--- src/rtl/icache_pkg.sv ---
// Shared types and helpers for the N-way instruction-cache controller.
package icache_pkg;

    typedef enum logic [2:0] {
        ST_IDLE,
        ST_LOOKUP,
        ST_MISS_A,
        ST_MISS_D,
        ST_REFILL,
        ST_CACOP
    } state_e;

    localparam logic [1:0] CACOP_IDX_INV0 = 2'd0;
    localparam logic [1:0] CACOP_IDX_INV1 = 2'd1;
    localparam logic [1:0] CACOP_HIT_INV  = 2'd2;
    localparam logic [1:0] CACOP_NOP      = 2'd3;

    // Callers truncate the result to their own way count.
    function automatic logic [7:0] onehot8(input logic [2:0] idx);
        return 8'b1 << idx;
    endfunction

endpackage

--- src/rtl/icache_ctrl_nway_if.sv ---
// Fetch-side and memory read-channel signals of the instruction-cache controller.
interface icache_ctrl_nway_if #(
    parameter int WAYS       = 2,
    parameter int LINE_WORDS = 4
);
    localparam int WAY_W = $clog2(WAYS);
    localparam int IDX_W = $clog2(LINE_WORDS);

    logic              rvalid;
    logic [31:0]       addr;
    logic              uncache;
    logic [WAYS-1:0]   hit;
    logic [WAY_W-1:0]  victim_way;
    logic              cacop_en;
    logic [1:0]        cacop_code;
    logic              i_arready;
    logic              i_rvalid;
    logic              i_rlast;

    logic              rready;
    logic              i_arvalid;
    logic [31:0]       i_araddr;
    logic [7:0]        i_arlen;
    logic              i_rready;
    logic              beat_we;
    logic [IDX_W-1:0]  beat_idx;
    logic [WAYS-1:0]   mem_we;
    logic [WAYS-1:0]   tagv_we;
    logic              tagv_inval;
    logic              rbuf_we;
    logic              data_from_mem_sel;
    logic              lru_update;
    logic              lru_fill;
    logic [WAY_W-1:0]  fill_way;
    logic              cacop_finish;
    logic              busy;

    modport master (
        output rvalid, addr, uncache, hit, victim_way, cacop_en, cacop_code,
               i_arready, i_rvalid, i_rlast,
        input  rready, i_arvalid, i_araddr, i_arlen, i_rready, beat_we, beat_idx,
               mem_we, tagv_we, tagv_inval, rbuf_we, data_from_mem_sel,
               lru_update, lru_fill, fill_way, cacop_finish, busy
    );

    modport slave (
        input  rvalid, addr, uncache, hit, victim_way, cacop_en, cacop_code,
               i_arready, i_rvalid, i_rlast,
        output rready, i_arvalid, i_araddr, i_arlen, i_rready, beat_we, beat_idx,
               mem_we, tagv_we, tagv_inval, rbuf_we, data_from_mem_sel,
               lru_update, lru_fill, fill_way, cacop_finish, busy
    );

endinterface

--- src/rtl/icache_beat_cnt.sv ---
// Refill beat counter: cleared when a burst starts, advances per accepted beat, wraps per line.
module icache_beat_cnt #(
    parameter int LINE_WORDS = 4
) (
    input  logic                          clk,
    input  logic                          rstn,
    input  logic                          clr,
    input  logic                          inc,
    output logic [$clog2(LINE_WORDS)-1:0] cnt
);
    localparam int CNT_W = $clog2(LINE_WORDS);

    always_ff @(posedge clk or negedge rstn) begin
        if (!rstn) begin
            cnt <= '0;
        end else if (clr) begin
            cnt <= '0;
        end else if (inc) begin
            cnt <= (cnt == CNT_W'(LINE_WORDS - 1)) ? '0 : cnt + CNT_W'(1);
        end
    end

endmodule

--- src/rtl/icache_ctrl_nway.sv ---
// N-way instruction-cache control FSM: lookup, line refill / uncached read, CACOP invalidation.
module icache_ctrl_nway
    import icache_pkg::*;
#(
    parameter int WAYS       = 2,
    parameter int LINE_WORDS = 4
) (
    input logic               clk,
    input logic               rstn,
    icache_ctrl_nway_if.slave bus
);
    localparam int WAY_W = $clog2(WAYS);
    localparam int OFF_W = $clog2(LINE_WORDS) + 2;
    localparam int IDX_W = OFF_W - 2;

    state_e            state;
    state_e            state_nxt;
    logic [WAY_W-1:0]  fill_way_q;
    logic              uncached_q;
    logic [31:0]       miss_addr_q;
    logic [IDX_W-1:0]  beat_cnt;
    logic              any_hit;
    logic              miss_start;
    logic              cnt_clr;
    logic              cnt_inc;
    logic [WAYS-1:0]   fill_oh;
    logic [WAYS-1:0]   idx_oh;

    assign any_hit    = |bus.hit;
    assign miss_start = (state == ST_LOOKUP) && !bus.cacop_en && (bus.uncache || !any_hit);
    assign cnt_clr    = (state == ST_MISS_A) && bus.i_arready;
    assign cnt_inc    = (state == ST_MISS_D) && bus.i_rvalid;
    assign fill_oh    = WAYS'(onehot8(3'(fill_way_q)));
    assign idx_oh     = WAYS'(onehot8(3'(bus.addr[WAY_W-1:0])));

    icache_beat_cnt #(.LINE_WORDS(LINE_WORDS)) u_beat_cnt (
        .clk  (clk),
        .rstn (rstn),
        .clr  (cnt_clr),
        .inc  (cnt_inc),
        .cnt  (beat_cnt)
    );

    always_ff @(posedge clk or negedge rstn) begin
        if (!rstn) begin
            state      <= ST_IDLE;
            fill_way_q <= '0;
            uncached_q <= 1'b0;
        end else begin
            state <= state_nxt;
            if (miss_start) begin
                uncached_q <= bus.uncache;
                if (!bus.uncache) fill_way_q <= bus.victim_way;
            end
        end
    end

    // Burst address is frozen at miss time so it cannot move while i_arvalid is pending.
    always_ff @(posedge clk) begin
        if (miss_start) begin
            miss_addr_q <= bus.uncache ? {bus.addr[31:2], 2'b00}
                                       : {bus.addr[31:OFF_W], {OFF_W{1'b0}}};
        end
    end

    always_comb begin
        state_nxt = state;
        case (state)
            ST_IDLE: begin
                if (bus.cacop_en)    state_nxt = ST_CACOP;
                else if (bus.rvalid) state_nxt = ST_LOOKUP;
            end
            ST_LOOKUP: begin
                if (bus.cacop_en)     state_nxt = ST_CACOP;
                else if (bus.uncache) state_nxt = ST_MISS_A;
                else if (any_hit)     state_nxt = bus.rvalid ? ST_LOOKUP : ST_IDLE;
                else                  state_nxt = ST_MISS_A;
            end
            ST_MISS_A: if (bus.i_arready) state_nxt = ST_MISS_D;
            ST_MISS_D: begin
                if (bus.i_rvalid && bus.i_rlast) state_nxt = uncached_q ? ST_IDLE : ST_REFILL;
            end
            ST_REFILL: state_nxt = ST_IDLE;
            ST_CACOP:  state_nxt = ST_IDLE;
            default:   state_nxt = ST_IDLE;
        endcase
    end

    always_comb begin
        bus.rready            = 1'b0;
        bus.i_arvalid         = 1'b0;
        bus.i_araddr          = '0;
        bus.i_arlen           = '0;
        bus.i_rready          = 1'b0;
        bus.beat_we           = 1'b0;
        bus.beat_idx          = '0;
        bus.mem_we            = '0;
        bus.tagv_we           = '0;
        bus.tagv_inval        = 1'b0;
        bus.rbuf_we           = 1'b0;
        bus.data_from_mem_sel = 1'b0;
        bus.lru_update        = 1'b0;
        bus.lru_fill          = 1'b0;
        bus.fill_way          = fill_way_q;
        bus.cacop_finish      = 1'b0;
        bus.busy              = (state != ST_IDLE) && (state != ST_LOOKUP);
        case (state)
            ST_IDLE: begin
                bus.rready            = 1'b1;
                bus.rbuf_we           = 1'b1;
                bus.data_from_mem_sel = 1'b1;
            end
            ST_LOOKUP: begin
                if (!bus.cacop_en && !bus.uncache && any_hit) begin
                    bus.rready     = 1'b1;
                    bus.rbuf_we    = 1'b1;
                    bus.lru_update = 1'b1;
                end
            end
            ST_MISS_A: begin
                bus.i_arvalid = 1'b1;
                bus.i_araddr  = miss_addr_q;
                bus.i_arlen   = uncached_q ? 8'd0 : 8'(LINE_WORDS - 1);
            end
            ST_MISS_D: begin
                bus.i_rready = 1'b1;
                bus.beat_we  = bus.i_rvalid;
                bus.beat_idx = beat_cnt;
                if (bus.i_rvalid && bus.i_rlast && uncached_q) begin
                    bus.rready            = 1'b1;
                    bus.data_from_mem_sel = 1'b1;
                end
            end
            ST_REFILL: begin
                bus.mem_we            = fill_oh;
                bus.tagv_we           = fill_oh;
                bus.lru_fill          = 1'b1;
                bus.rready            = 1'b1;
                bus.data_from_mem_sel = 1'b1;
            end
            ST_CACOP: begin
                bus.tagv_inval   = 1'b1;
                bus.cacop_finish = 1'b1;
                case (bus.cacop_code)
                    CACOP_IDX_INV0, CACOP_IDX_INV1: bus.tagv_we = idx_oh;
                    CACOP_HIT_INV:                  bus.tagv_we = bus.hit;
                    default:                        bus.tagv_we = '0;
                endcase
            end
            default: ;
        endcase
    end

endmodule

--- src/flat_wrapper.sv ---
// flat-port wrapper written by rule: the top's interface ports become plain ports
module icache_ctrl_nway_flat import icache_pkg::*;
#(
    parameter int WAYS       = 2,
    parameter int LINE_WORDS = 4
)
  (clk, rstn, bus_rvalid, bus_addr, bus_uncache, bus_hit, bus_victim_way, bus_cacop_en, bus_cacop_code, bus_i_arready, bus_i_rvalid, bus_i_rlast, bus_rready, bus_i_arvalid, bus_i_araddr, bus_i_arlen, bus_i_rready, bus_beat_we, bus_beat_idx, bus_mem_we, bus_tagv_we, bus_tagv_inval, bus_rbuf_we, bus_data_from_mem_sel, bus_lru_update, bus_lru_fill, bus_fill_way, bus_cacop_finish, bus_busy);
  icache_ctrl_nway_if #(.WAYS(WAYS), .LINE_WORDS(LINE_WORDS)) bus_i ();
  input logic clk;
  input logic rstn;
  input wire logic [$bits(bus_i.rvalid)-1:0] bus_rvalid;
  input wire logic [$bits(bus_i.addr)-1:0] bus_addr;
  input wire logic [$bits(bus_i.uncache)-1:0] bus_uncache;
  input wire logic [$bits(bus_i.hit)-1:0] bus_hit;
  input wire logic [$bits(bus_i.victim_way)-1:0] bus_victim_way;
  input wire logic [$bits(bus_i.cacop_en)-1:0] bus_cacop_en;
  input wire logic [$bits(bus_i.cacop_code)-1:0] bus_cacop_code;
  input wire logic [$bits(bus_i.i_arready)-1:0] bus_i_arready;
  input wire logic [$bits(bus_i.i_rvalid)-1:0] bus_i_rvalid;
  input wire logic [$bits(bus_i.i_rlast)-1:0] bus_i_rlast;
  output wire logic [$bits(bus_i.rready)-1:0] bus_rready;
  output wire logic [$bits(bus_i.i_arvalid)-1:0] bus_i_arvalid;
  output wire logic [$bits(bus_i.i_araddr)-1:0] bus_i_araddr;
  output wire logic [$bits(bus_i.i_arlen)-1:0] bus_i_arlen;
  output wire logic [$bits(bus_i.i_rready)-1:0] bus_i_rready;
  output wire logic [$bits(bus_i.beat_we)-1:0] bus_beat_we;
  output wire logic [$bits(bus_i.beat_idx)-1:0] bus_beat_idx;
  output wire logic [$bits(bus_i.mem_we)-1:0] bus_mem_we;
  output wire logic [$bits(bus_i.tagv_we)-1:0] bus_tagv_we;
  output wire logic [$bits(bus_i.tagv_inval)-1:0] bus_tagv_inval;
  output wire logic [$bits(bus_i.rbuf_we)-1:0] bus_rbuf_we;
  output wire logic [$bits(bus_i.data_from_mem_sel)-1:0] bus_data_from_mem_sel;
  output wire logic [$bits(bus_i.lru_update)-1:0] bus_lru_update;
  output wire logic [$bits(bus_i.lru_fill)-1:0] bus_lru_fill;
  output wire logic [$bits(bus_i.fill_way)-1:0] bus_fill_way;
  output wire logic [$bits(bus_i.cacop_finish)-1:0] bus_cacop_finish;
  output wire logic [$bits(bus_i.busy)-1:0] bus_busy;
  assign bus_i.rvalid = bus_rvalid;
  assign bus_i.addr = bus_addr;
  assign bus_i.uncache = bus_uncache;
  assign bus_i.hit = bus_hit;
  assign bus_i.victim_way = bus_victim_way;
  assign bus_i.cacop_en = bus_cacop_en;
  assign bus_i.cacop_code = bus_cacop_code;
  assign bus_i.i_arready = bus_i_arready;
  assign bus_i.i_rvalid = bus_i_rvalid;
  assign bus_i.i_rlast = bus_i_rlast;
  assign bus_rready = bus_i.rready;
  assign bus_i_arvalid = bus_i.i_arvalid;
  assign bus_i_araddr = bus_i.i_araddr;
  assign bus_i_arlen = bus_i.i_arlen;
  assign bus_i_rready = bus_i.i_rready;
  assign bus_beat_we = bus_i.beat_we;
  assign bus_beat_idx = bus_i.beat_idx;
  assign bus_mem_we = bus_i.mem_we;
  assign bus_tagv_we = bus_i.tagv_we;
  assign bus_tagv_inval = bus_i.tagv_inval;
  assign bus_rbuf_we = bus_i.rbuf_we;
  assign bus_data_from_mem_sel = bus_i.data_from_mem_sel;
  assign bus_lru_update = bus_i.lru_update;
  assign bus_lru_fill = bus_i.lru_fill;
  assign bus_fill_way = bus_i.fill_way;
  assign bus_cacop_finish = bus_i.cacop_finish;
  assign bus_busy = bus_i.busy;
  icache_ctrl_nway #(.WAYS(WAYS), .LINE_WORDS(LINE_WORDS)) u_core (.clk(clk), .rstn(rstn), .bus(bus_i));
endmodule
--- config.mk ---
export PLATFORM = asap7
export DESIGN_NAME = icache_ctrl_nway_flat
export DESIGN_NICKNAME = d
export VERILOG_FILES = /design/src/rtl/icache_pkg.sv /design/src/rtl/icache_ctrl_nway_if.sv /design/src/rtl/icache_beat_cnt.sv /design/src/rtl/icache_ctrl_nway.sv /design/src/flat_wrapper.sv
export SDC_FILE = /design/constraint.sdc
export NUM_CORES = 1
export LEC_CHECK = 0
export BUFFER_PORTS_ARGS = -buffer_cell BUFx2_ASAP7_75t_R
export CAP_MARGIN = 25
export CORE_MARGIN = 1
export CORE_UTILIZATION = 53
export CORNER = BC
export CTS_BUF_LIST = BUFx4_ASAP7_75t_R
export DETAILED_ROUTE_END_ITERATION = 8
export PLACE_DENSITY = 0.88
export SYNTH_ARGS = -nofsm -noshare
export SYNTH_HDL_FRONTEND = slang
export SYNTH_SLANG_ARGS = --single-unit
--- constraint.sdc ---
# times in ps, capacitances in fF
create_clock -name clk -period 265 [get_ports clk]
set_clock_uncertainty 10 [all_clocks]
set_input_delay 26.5 -clock clk [delete_from_list [all_inputs] [get_ports clk]]
set_output_delay 26.5 -clock clk [all_outputs]
set_load 2 [all_outputs]
**Word-level counts from Yosys, hierarchy flattened**

Cells that the tools add are included.

- ROM bits: 0
- Bits in registers: 39
- Memories: 0
- RAM bits: 0
- Word-level logic and storage cells: 75
- Output and inout port bits: 58
- Input port bits: 45
- Bits in latches: 0

- Multipliers: 0
- Multiplexer cells: 31
- Bitwise logic cells: 1
- Equality and inequality tests: 12
- Shift operators: 2
- $add $sub $neg: 1
- Divide/modulo/power cells: 0
- $lt $le $gt $ge: 0
- Reductions and logical operators: 22

Operator list:

| operator | count |
|---|---|
| $mux 32 | 1 |
| $mux 3 | 8 |
| $mux 2 | 6 |
| $pmux 3 s4 | 1 |
| $logic_and 1x1->1 | 9 |
| $mux 1 | 9 |
| $mux 8 | 1 |
| $pmux 2 s2 | 2 |
| $eq 3x2->1 const B | 2 |
| $eq 3x3->1 const B | 2 |
| $reduce_or 2->1 | 3 |
| $eq 2x2->1 const B | 2 |
| $ne 2x2->1 const B | 2 |
| $pmux 1 s2 | 2 |
| $shl 1x1->2 const A | 2 |
| $eq 3x1->1 const B | 1 |
| $logic_not 1->1 | 3 |
| $logic_not 3->1 | 1 |
| $ne 3x1->1 const B | 1 |
| $ne 3x3->1 const B | 1 |
| $pmux 1 s3 | 1 |
| $reduce_and 3->1 | 1 |
| $reduce_bool 3->1 | 1 |
| $add 2x1->2 const B | 1 |
| 6 further kinds | 6 |

**Depth between registers and ports, before layout**

Gate-level depths: netlist (run 1).

- Depth in word-level cells: 5
- Gate-level depth with buffers: 7

**Hierarchy**

From an unflattened synthesis (run 1), not the netlist that was laid out.

- Cells, all modules: 215
- Area total of the unflattened synthesis: 27.789 um2

By module, submodules not included:

| module | cells an instance | area an instance (um2) | times used |
|---|---|---|---|
| icache_ctrl_nway | 204 | 26.288 | 1 |
| icache_beat_cnt | 11 | 1.502 | 1 |

**Worst setup path before layout (run 1)**

Ideal clock, no wire load.

- Path kind: reg2out
- From: register u_core.state[0]
- To: output bus_i_arlen[1]
- Setup slack: 82.0 ps
- Data arrival time: 146.5 ps
- Path buffers: 3
- Cell stages (with the launch flop): 8
- Data required time: 228.5 ps
- Cell sequence: DFFASRHQNx1 BUFx6f NAND2x1 OR2x2 BUFx2 INVx1 AND2x2 BUFx2

- Word-level cells in the longest chain between the ends: 2

RTL lines:

| item | line | RTL |
|---|---|---|
| start: declaration | icache_ctrl_nway.sv:16 | `state_e state;` |
| start signal: assignment | icache_ctrl_nway.sv:50 | `state <= state_nxt;` |
| $eq 3x2->1 | icache_ctrl_nway.sv:107 | `case (state)` |
| $mux 8 | icache_ctrl_nway.sv:107 |  |
| end: declaration | flat_wrapper.sv:24 | `output wire logic [$bits(bus_i.i_arlen)-1:0] bus_i_arlen;` |

No other way between the ends.

**Final worst setup path (run 1)**

- From: register u_core.state[2]
- To: output bus_i_arlen[1]

The elaborated chain is that of the path after synthesis.

==> results.toml, run 1 <==
[drt]
route.detailed.drc = 0
ant_nets = 0
routedWlPerCell_microns = 1.46
initialDrtViolationCount = 37
vias = 2284
viasPerCell = 5.57
routed_wirelength_microns = 600
dr.pass1.iters = 3

[sta]
final_max_slew_viol_count = 0
hold_viol = 0
worst_slack_ps = 3.65
layout_min_cycle_time_ps = 261
period_share = 0.986
slew_headroom = 0.738
rsz0062_at_grt = "no"
clock.fmax_mhz = 3830
timing.setup.tns_ps = 0
tightest_slew_ps = 83.8
setup_viol = 0

[placed_design]
place.gp.congestion = 0.538
pre_cts_ws_ps = 55.8
portBuffers = 93
dp_cells = 360
dpl.hpwl_microns = 457

[critical_path]
startpoint_type = "flop"
crit_required_ps = 229
crit_path_end_kind = "output port"
critical_path_class = "reg -> out"
arrival_ps = 225
crit_fanout = 33

[cells_and_area]
areaGrowthSynthToFinish_pct = 37.9
final_cells = 410
antenna_cells = 0
nets = 402
layout-drive-gt1-share = 0.542

[global_routing]
track_usage = 0.0877
grt_max_degree = 34
grt_pass1_vias = 2337
busiest_layer = "M3"
m2_usage = 0.163
grt_overflow = 0
grt_pass1_wl_microns = 989
use_m3 = 0.172
grt_util_m4 = 0.0492

[flow_run]
maxCapViolations = 0

[clock_network]
cts_setup_buffers = 0
clk_latency_ps = 41
clock_path_buffers = 2
cts_tree = "built"
cts-buffers-inserted = 5
clkTransAtPathRegs_ps = 18
cts_root_buffer = "BUFx4"
cts.sinks = 37
htree_levels = 2

[power_and_ir_drop]
cellPowerDensity_nw_per_um2 = 31600
power.total_mw = 1.23
leakage_nw = 22.2
ir_worst_vdd_mv = 5.60

[synthesis]
syn_area_per_cell_sq_um = 0.128
synth_top_area_cell = "DFFHQNx1"
ys.warnings.count = 1
syn_area_sq_um = 28.3
ys_seq_area_frac = 0.404
synthCells = 220
ys_ff_latch = 37
synthTopCellsByArea = "DFFHQNx1 31%, NOR2x1 20%, AO21x2 11%"
ys_types = 28
synth_top_area_frac = 0.310

[hold_path]
hp-class = "in -> reg"

[die]
dieArea_sq_um = 86.5
rows = 26
die_x_microns = 9.30
initial_core_util = 0.556
ios = 103
dieHeight_microns = 9.30
core_region_area_sq_um = 50.8

[run_status]
status = "completed"
==> timing repair <==
| action | in CTS | in global routing |
|---|---|---|
| endpoints found under the hold margin | 40 | 7 |
| hold buffers | 35 | 7 |
| resized for setup | 0 | 1 |
| endpoints found under the setup margin | 0 | 2 |
==> final cells by class <==
type                    count  area (sq um)
multi-input cells         141          13.3
fillers                   274          11.8
flip-flops and latches     37          11.4
repair buffers            141          10.5
well taps                  52          1.52
clock buffers               7         0.714
inverters                  16         0.700
tie cells                  15         0.656
clock inverters             1         0.102
==> logic make-up (layout without fill, tap and decap cells) <==
group / after synthesis / after routing / share of synthesized area
buffers and inverters: 40 / 165 / 0.121
other: 2 / 15 / 0.00310
AOI/OAI and AO/OA: 47 / 47 / 0.168
DFF: 37 / 37 / 0.404
xor gates and xnor gates: 2 / 2 / 0.0114
and+or+nand+nor: 92 / 92 / 0.293
==> sequential cells by signal (all words and copies together) (netlist names) <==
signal,cells
u_core.bus.fill_way,1
u_core.miss_addr_q,30
u_core.state,3
u_core.u_beat_cnt.cnt,2
u_core.uncached_q,1
==> synthesized netlist by cell type <==
| cell | n |
|---|---|
| BUFx6f | 5 |
| AO32x1 | 1 |
| NOR3x1 | 1 |
| AND2x2 | 5 |
| AO21x2 | 30 |
| TIEHIx1 | 1 |
| TIELOx1 | 1 |
| DFFASRHQNx1 | 7 |
| AND3x1 | 9 |
| OR2x2 | 2 |
| AO21x1 | 9 |
| OR3x1 | 1 |
| AOI21x1 | 1 |
| INVx1 | 16 |
| BUFx2 | 15 |
| NAND2x1 | 4 |
| AND4x1 | 1 |
| XNOR2x2 | 2 |
| AND2x4 | 1 |
| OR4x1 | 1 |
| OA21x2 | 4 |
| OA211x2 | 1 |
| AOI22x1 | 1 |
| OR5x1 | 2 |
| DFFHQNx1 | 30 |
| BUFx12f | 3 |
| BUFx4f | 1 |
| NOR2x1 | 65 |
==> metrics by stage <==
step	cell area, sq um	util	hold WS (ps)
2_1_floorplan	28.8	-	-0.403
3_3_place_gp	35.0	0.690	21.8
3_5_place_dp	35.0	0.690	21.7
4_1_cts	38.4	0.756	0.372
5_1_grt	39.0	0.767	0.00481
6_report	39.0	0.767	0.465
==> placed cells by master (no fill, tap or decap), drive strengths merged <==
cell,instances
OR3,1
TIEHI,7
AND4,1
TIELO,8
OA211,1
AOI22,1
OR5,2
XNOR2,2
AOI21,1
OR4,1
OA21,4
DFFASRHQN,7
DFFHQN,30
NOR3,1
AND3,9
BUF,148
AND2,6
AO32,1
NOR2,65
OR2,2
INV,17
AO21,39
NAND2,4
==> power breakdown <==
part	switching, mW	total, mW	internal (mW)	leakage (nW)
logic	0.276	0.596	0.320	16.1
registers	0.0932	0.497	0.404	5.46
clock network	0.0724	0.138	0.0661	0.614
total	0.441	1.23	0.790	22.2
==> routing by layer <==
layer / vias to the layer above / wire (microns)
M4: 66 / 68
M6: 0 / 0
M1: 948 / -
M7: - / 0
M3: 153 / 290
M2: 1117 / 192
M5: 0 / 49
==> worst max-delay path, cell delays in order, from the launching register on <==
cell and delay (ps):
DFFASRHQNx1 45, BUFx3 24, NAND2x1 7, OR2x2 17, BUFx10 21, INVx1 19
AND2x2 19, BUFx2 15
==> worst paths after layout <==
check	endpoint	depth (start not counted)	slack (ps)	start
setup / recovery	bus_i_arlen[1]	7	4	u_core.state[2]
hold / removal	u_core.miss_addr_q[7]	3	0.5	bus_addr[7]
setup reg to reg	u_core.bus.fill_way	5	49	u_core.state[1]
hold reg to reg	u_core.miss_addr_q[10]	2	36	u_core.miss_addr_q[10]
max in group asynchronous	u_core.uncached_q	4	227	rstn
min in group asynchronous	u_core.u_beat_cnt.cnt[1]	4	4	rstn
No activity file was read; power rests on OpenSTA's default activity.
==> run 2, diff against run 1 <==
--- a/config.mk
+++ b/config.mk
@@ -5,14 +5,15 @@
 export SDC_FILE = /design/constraint.sdc
 export NUM_CORES = 1
 export LEC_CHECK = 0
+export ABC_AREA = 1
 export BUFFER_PORTS_ARGS = -buffer_cell BUFx2_ASAP7_75t_R
 export CAP_MARGIN = 25
 export CORE_MARGIN = 1
-export CORE_UTILIZATION = 53
+export CORE_UTILIZATION = 54
 export CORNER = BC
 export CTS_BUF_LIST = BUFx4_ASAP7_75t_R
 export DETAILED_ROUTE_END_ITERATION = 8
-export PLACE_DENSITY = 0.88
+export PLACE_DENSITY = 0.89
 export SYNTH_ARGS = -nofsm -noshare
 export SYNTH_HDL_FRONTEND = slang
 export SYNTH_SLANG_ARGS = --single-unit
==> run 2 against run 1 <==
Effect of this change:
- synthesized cell count up 4.1%
- critical endpoint is now bus_i_araddr[20]
- clock power is 7% lower
- combinational power grew 4.9%
==> results.toml, run 2 <==
[run_status]
status = "completed"

[critical_path]
crit_chain = "NAND2x1 > NOR2x1 > INVx1 > BUFx6f > NOR2x1 > BUFx2"
path_delay_family = "flip-flops"
crit_fanout = 30
crit_path_end_kind = "output port"
max_stage_delay_ps = 56
arrival_ps = 219
crit_path_frequent_cell = "NOR2x1"
critical_path_class = "reg -> out"
crit_buf_inv = 3
cp_slowest_cell = "DFFASRHQNx1"
startpoint_type = "flop"
crit_required_ps = 229

[power_and_ir_drop]
leakage_nw = 22.6
pwr-share-seq = 0.401
ir_worst_vdd_mv = 6.22
clockPowerShare = 0.102
pwr-share-comb = 0.497
switching_share = 0.388
power.internal_uw = 770
cellPowerDensity_nw_per_um2 = 31100
switchingPower_uw = 488

[drt]
wl_m3_microns = 327
wl_m2_microns = 217
initialDrtViolationCount = 43
routed_wirelength_microns = 664
dr.pass1.iters = 3
top_layer = "M5"
routedWlPerCell_microns = 1.56
vias = 2390
m4WireLength_microns = 67
route.detailed.drc = 0
viasPerCell = 5.62
ant_nets = 0

[clock_network]
cts_root_buffer = "BUFx4"
clock_path_buffers = 2
clk_latency_ps = 41
htree_levels = 2
cts.sinks = 37
cts-buffers-inserted = 5
clkTransAtPathRegs_ps = 16
cts_tree = "built"
ctsResizeCount = 0

[die]
dieArea_sq_um = 87.0
die_x_microns = 9.33
dieHeight_microns = 9.33
core_region_area_sq_um = 51.2
rows = 26
ios = 103
initial_core_util = 0.567

[synthesis]
yosys-top-cells-count = "71 x NOR2x1, 30 x DFFHQNx1, 28 x AO21x2"
synthCells = 229
ys_types = 28
ys_ff_latch = 37
ys.warnings.count = 1
synth_top_area_cell = "DFFHQNx1"
yosys_most_used_dff = "DFFHQNx1"
syn_area_sq_um = 29.0
synthTopCellsByArea = "DFFHQNx1 30%, NOR2x1 21%, AO21x2 9.9%"
synth_top_area_frac = 0.302
syn_area_per_cell_sq_um = 0.127
ys_seq_area_frac = 0.393
synth.most_common_cell = "NOR2x1"
synth_async_sr_flop_share = 0.189

[global_routing]
grt_overflow = 0
grt_max_degree = 62
grt_pass1_wl_mm = 1.02
grt_pass1_vias = 2359
track_usage = 0.0917

[sta]
setup_viol = 0
layout_min_cycle_time_ps = 255
timing.setup.tns_ps = 0
tightest_slew_ps = 121
final_max_slew_viol_count = 0
worst_slack_ps = 9.91
slew_headroom = 0.623
clock.fmax_mhz = 3920
period_share = 0.963
rsz0062_at_grt = "no"
hold_viol = 0

[cells_and_area]
nets = 417
nFillCells = 264
layout-drive-gt1-share = 0.520
top_regs = "u_core.miss_addr_q x30, u_core.state x3, u_core.u_beat_cnt.cnt x2"
final_common_cell = "BUFx2"
mostFrequentLayoutCells = "138 x BUFx2, 71 x NOR2x1, 30 x DFFHQNx1"
areaGrowthSynthToFinish_pct = 39.6
regMostFlops = "u_core.miss_addr_q"
largest_register_ffs = 30
antenna_cells = 0
final_area_sq_um = 40.5

[placed_design]
dpl.hpwl_microns = 463
pre_cts_ws_ps = 43.3
post_dp_cell_area_sq_um = 36.1
place.gp.congestion = 0.544
portBuffers = 93

[hold_path]
hp-class = "in -> reg"

[flow_run]
maxCapViolations = 0
==> run 2: cell count changes in the layout (fill, tap and decap cells not counted), sizes merged, moves of 5 or more <==
cell | previous run | this run
AO21 | 39 | 33
OAI21 | 0 | 5
NOR2 | 65 | 74
AND3 | 9 | 3
NAND3 | 0 | 5
INV | 17 | 22
NAND2 | 4 | 15
==> run 2: path summary, 6_finish.rpt <==
kind / slack (ps) / endpoint / startpoint / cells after the start
setup reg to reg: 30 / u_core.miss_addr_q[5] / u_core.state[2] / 8
hold / removal: 0.6 / u_core.u_beat_cnt.cnt[0] / bus_i_arready / 4
min in group asynchronous: 5 / u_core.state[1] / rstn / 4
setup / recovery: 10 / bus_i_araddr[20] / u_core.state[2] / 6
hold reg to reg: 27 / u_core.miss_addr_q[3] / u_core.miss_addr_q[3] / 1
max in group asynchronous: 226 / u_core.u_beat_cnt.cnt[1] / rstn / 4
==> run 2: worst min-delay path, cell delays in order <==
cell     delay, ps
BUFx2           11
NAND2x1         12
OAI21x1          7
NOR2x1           6
==> run 2: metal layers <==
layer | vias to the layer above | global-route usage
M7 | - | 0
M2 | 1203 | 0.172
M5 | 0 | 0.0499
M1 | 973 | -
M4 | 54 | 0.0431
M6 | 0 | 0
M3 | 160 | 0.185
==> run 2: cells by family after synthesis <==
logic type      share of synthesized area
simple gates                        0.328
xor+xnor                          0.00553
flops                               0.393
compound gates                      0.168
other cells                       0.00302
buf+inv                             0.102
==> run 2: what timing repair did <==
item	in CTS	in global routing
setup endpoints to repair	0	30
hold buffers	39	6
setup buffers	0	4
hold endpoints to repair	41	6
==> run 2: cell type report <==
| class | instances | area, sq um | area share |
|---|---|---|---|
| tie | 15 | 0.656 | 0.0162 |
| clock buffer | 6 | 0.612 | 0.0151 |
| timing repair buffer | 144 | 10.7 | 0.264 |
| sequential | 37 | 11.4 | 0.282 |
| inverter | 20 | 0.919 | 0.0227 |
| clock inverter | 2 | 0.131 | 0.00324 |
| multi-input combinational | 149 | 14.6 | 0.359 |
| tap | 52 | 1.52 | 0.0375 |
==> run 2: stage by stage <==
stage	hold slack [ps]	util	instances	power, mW
6_report	0.624	0.791	425	1.26
5_1_grt	0.00117	0.791	425	1.30
4_1_cts	0.0442	0.776	415	1.24
3_5_place_dp	21.7	0.706	368	1.10
3_3_place_gp	21.7	0.706	368	1.09
2_1_floorplan	-0.403	-	242	1.00
==> run 2: power by group through the flow <==
stage	combinational, mW	clock [mW]	sequential (mW)
finish	0.625	0.128	0.505
global route	0.651	0.135	0.511
CTS	0.601	0.129	0.509
detailed placement	0.585	0	0.516
global placement	0.579	0	0.513
floorplan	0.492	0	0.508
==> run 3, diff against run 2 <==
--- a/config.mk
+++ b/config.mk
@@ -8,12 +8,14 @@
 export ABC_AREA = 1
 export BUFFER_PORTS_ARGS = -buffer_cell BUFx2_ASAP7_75t_R
 export CAP_MARGIN = 25
+export CELL_PAD_IN_SITES_DETAIL_PLACEMENT = 0
+export CELL_PAD_IN_SITES_GLOBAL_PLACEMENT = 1
 export CORE_MARGIN = 1
-export CORE_UTILIZATION = 54
+export CORE_UTILIZATION = 39
 export CORNER = BC
-export CTS_BUF_LIST = BUFx4_ASAP7_75t_R
+export CTS_BUF_LIST = BUFx16f_ASAP7_75t_R
 export DETAILED_ROUTE_END_ITERATION = 8
-export PLACE_DENSITY = 0.89
+export PLACE_DENSITY_LB_ADDON = 0.1
 export SYNTH_ARGS = -nofsm -noshare
 export SYNTH_HDL_FRONTEND = slang
 export SYNTH_SLANG_ARGS = --single-unit
==> run 3 against run 2 <==
Effect of this change:
- critical path depth unchanged
- total power is 8.8% higher
- setup slack gained 1.7 ps
- largest power group unchanged
==> results.toml, run 3 (synthesis results as in run 2) <==
[die]
rows = 31
dieHeight_microns = 10.6
ios = 103
die_x_microns = 10.6
dieArea_sq_um = 113
core_region_area_sq_um = 71.9
initial_core_util = 0.404

[global_routing]
grt_max_degree = 31
grt_pass1_wl_microns = 944
grt_pass1_vias = 2233
grt_overflow = 0
track_usage = 0.0645

[cells_and_area]
nets = 384
top_regs = "u_core.miss_addr_q x30, u_core.state x3, u_core.u_beat_cnt.cnt x2"
areaGrowthSynthToFinish_pct = 36.2
nFillCells = 437
largest_register_ffs = 30
antenna_cells = 0
regMostFlops = "u_core.miss_addr_q"
mostFrequentLayoutCells = "107 x BUFx2, 71 x NOR2x1, 30 x DFFHQNx1"
layout-drive-gt1-share = 0.471
final_common_cell = "BUFx2"
post-route-util = 0.550

[power_and_ir_drop]
leakage_nw = 22.5
ir_worst_vdd_mv = 6.06
switching_share = 0.360
cellPowerDensity_nw_per_um2 = 34600
power.internal_uw = 876
pwr-share-comb = 0.431
power.total_mw = 1.37
pwr-share-seq = 0.373
clockPowerShare = 0.195
switchingPower_uw = 493

[clock_network]
clk_latency_ps = 31
clkTransAtPathRegs_ps = 9
cts.sinks = 37
cts-buffers-inserted = 5
cts_root_buffer = "BUFx16f"
ctsResizeCount = 0
htree_levels = 2
clock_path_buffers = 2
cts_tree = "built"

[placed_design]
portBuffers = 93
pre_cts_ws_ps = 39.1
place.gp.congestion = 0.520
dpl.hpwl_microns = 453

[drt]
routed_wirelength_microns = 566
route.detailed.drc = 0
top_layer = "M5"
initialDrtViolationCount = 44
wl_m3_microns = 238
viasPerCell = 5.25
wl_m2_microns = 210
routedWlPerCell_microns = 1.41
m4WireLength_microns = 71
vias = 2109
ant_nets = 0
dr.pass1.iters = 4

[critical_path]
startpoint_type = "flop"
arrival_ps = 217
crit_fanout = 30
crit_required_ps = 229
critical_path_class = "reg -> out"
crit_path_end_kind = "output port"

[flow_run]
maxCapViolations = 0

[sta]
clock.fmax_mhz = 3950
rsz0062_at_grt = "no"
final_max_slew_viol_count = 0
layout_min_cycle_time_ps = 253
hold_viol = 0
period_share = 0.956
tightest_slew_ps = 65.5
worst_slack_ps = 11.6
setup_viol = 0
slew_headroom = 0.795
timing.setup.tns_ps = 0

[hold_path]
hp-class = "in -> reg"

[run_status]
status = "completed"
[run 3: path summary, 6_finish.rpt]
kind / startpoint / end / slack (ps) / cells past startpoint
worst max register to register: u_core.state[2] / u_core.miss_addr_q[19] / 41 / 7
worst min register to register: u_core.miss_addr_q[3] / u_core.miss_addr_q[3] / 28 / 1
worst min-delay path: bus_addr[25] / u_core.miss_addr_q[25] / 0.2 / 2
min in group asynchronous: rstn / u_core.bus.fill_way / 5 / 3
max in group asynchronous: rstn / u_core.u_beat_cnt.cnt[0] / 228 / 3
worst max-delay path: u_core.state[2] / bus_i_araddr[10] / 12 / 6
[run 3: what timing repair did]
item | CTS | global route
setup buffers | 0 | 0
endpoints found under the hold margin | 12 | 7
hold buffers | 7 | 7
[run 3: area by class of cell]
class / count / area (sq um) / share of cell area
Inverter: 20 / 0.919 / 0.0232
Sequential cell: 37 / 11.4 / 0.289
Multi-Input combinational cell: 149 / 14.6 / 0.368
Timing Repair Buffer: 111 / 8.38 / 0.212
Tie cell: 15 / 0.656 / 0.0166
Clock buffer: 5 / 1.60 / 0.0406
Tap cell: 62 / 1.81 / 0.0458
Clock inverter: 3 / 0.190 / 0.00480
[run 3: metrics by stage]
step	hold WS (ps)	instance area, sq um	instances
after floorplan	-0.403	29.6	242
after global placement	21.8	36.7	380
after detailed placement	21.8	36.7	380
after CTS	0.0186	39.0	395
after global routing	0.0721	39.5	402
final	0.219	39.5	402
[run 3: per-layer routing]
metal / track usage / vias to the layer above
M7: 0 / -
M1: - / 907
M4: 0.0421 / 60
M2: 0.129 / 1000
M6: 0 / 0
M3: 0.114 / 142
M5: 0.0347 / 0
[run 3: power groups by stage]
stage / sequential, mW / clock [mW] / combinational [mW]
global placement: 0.515 / 0 / 0.589
global route: 0.519 / 0.277 / 0.622
detailed placement: 0.516 / 0 / 0.590
finish: 0.511 / 0.267 / 0.590
CTS: 0.512 / 0.271 / 0.595
floorplan: 0.508 / 0 / 0.492
[run 3: critical path, cell delays in order, from the launching register on]
cell and delay [ps]:
DFFASRHQNx1 61, NAND2x1 23, NOR2x1 21, INVx1 14
BUFx6f 27, NOR2x1 12, BUFx2 17
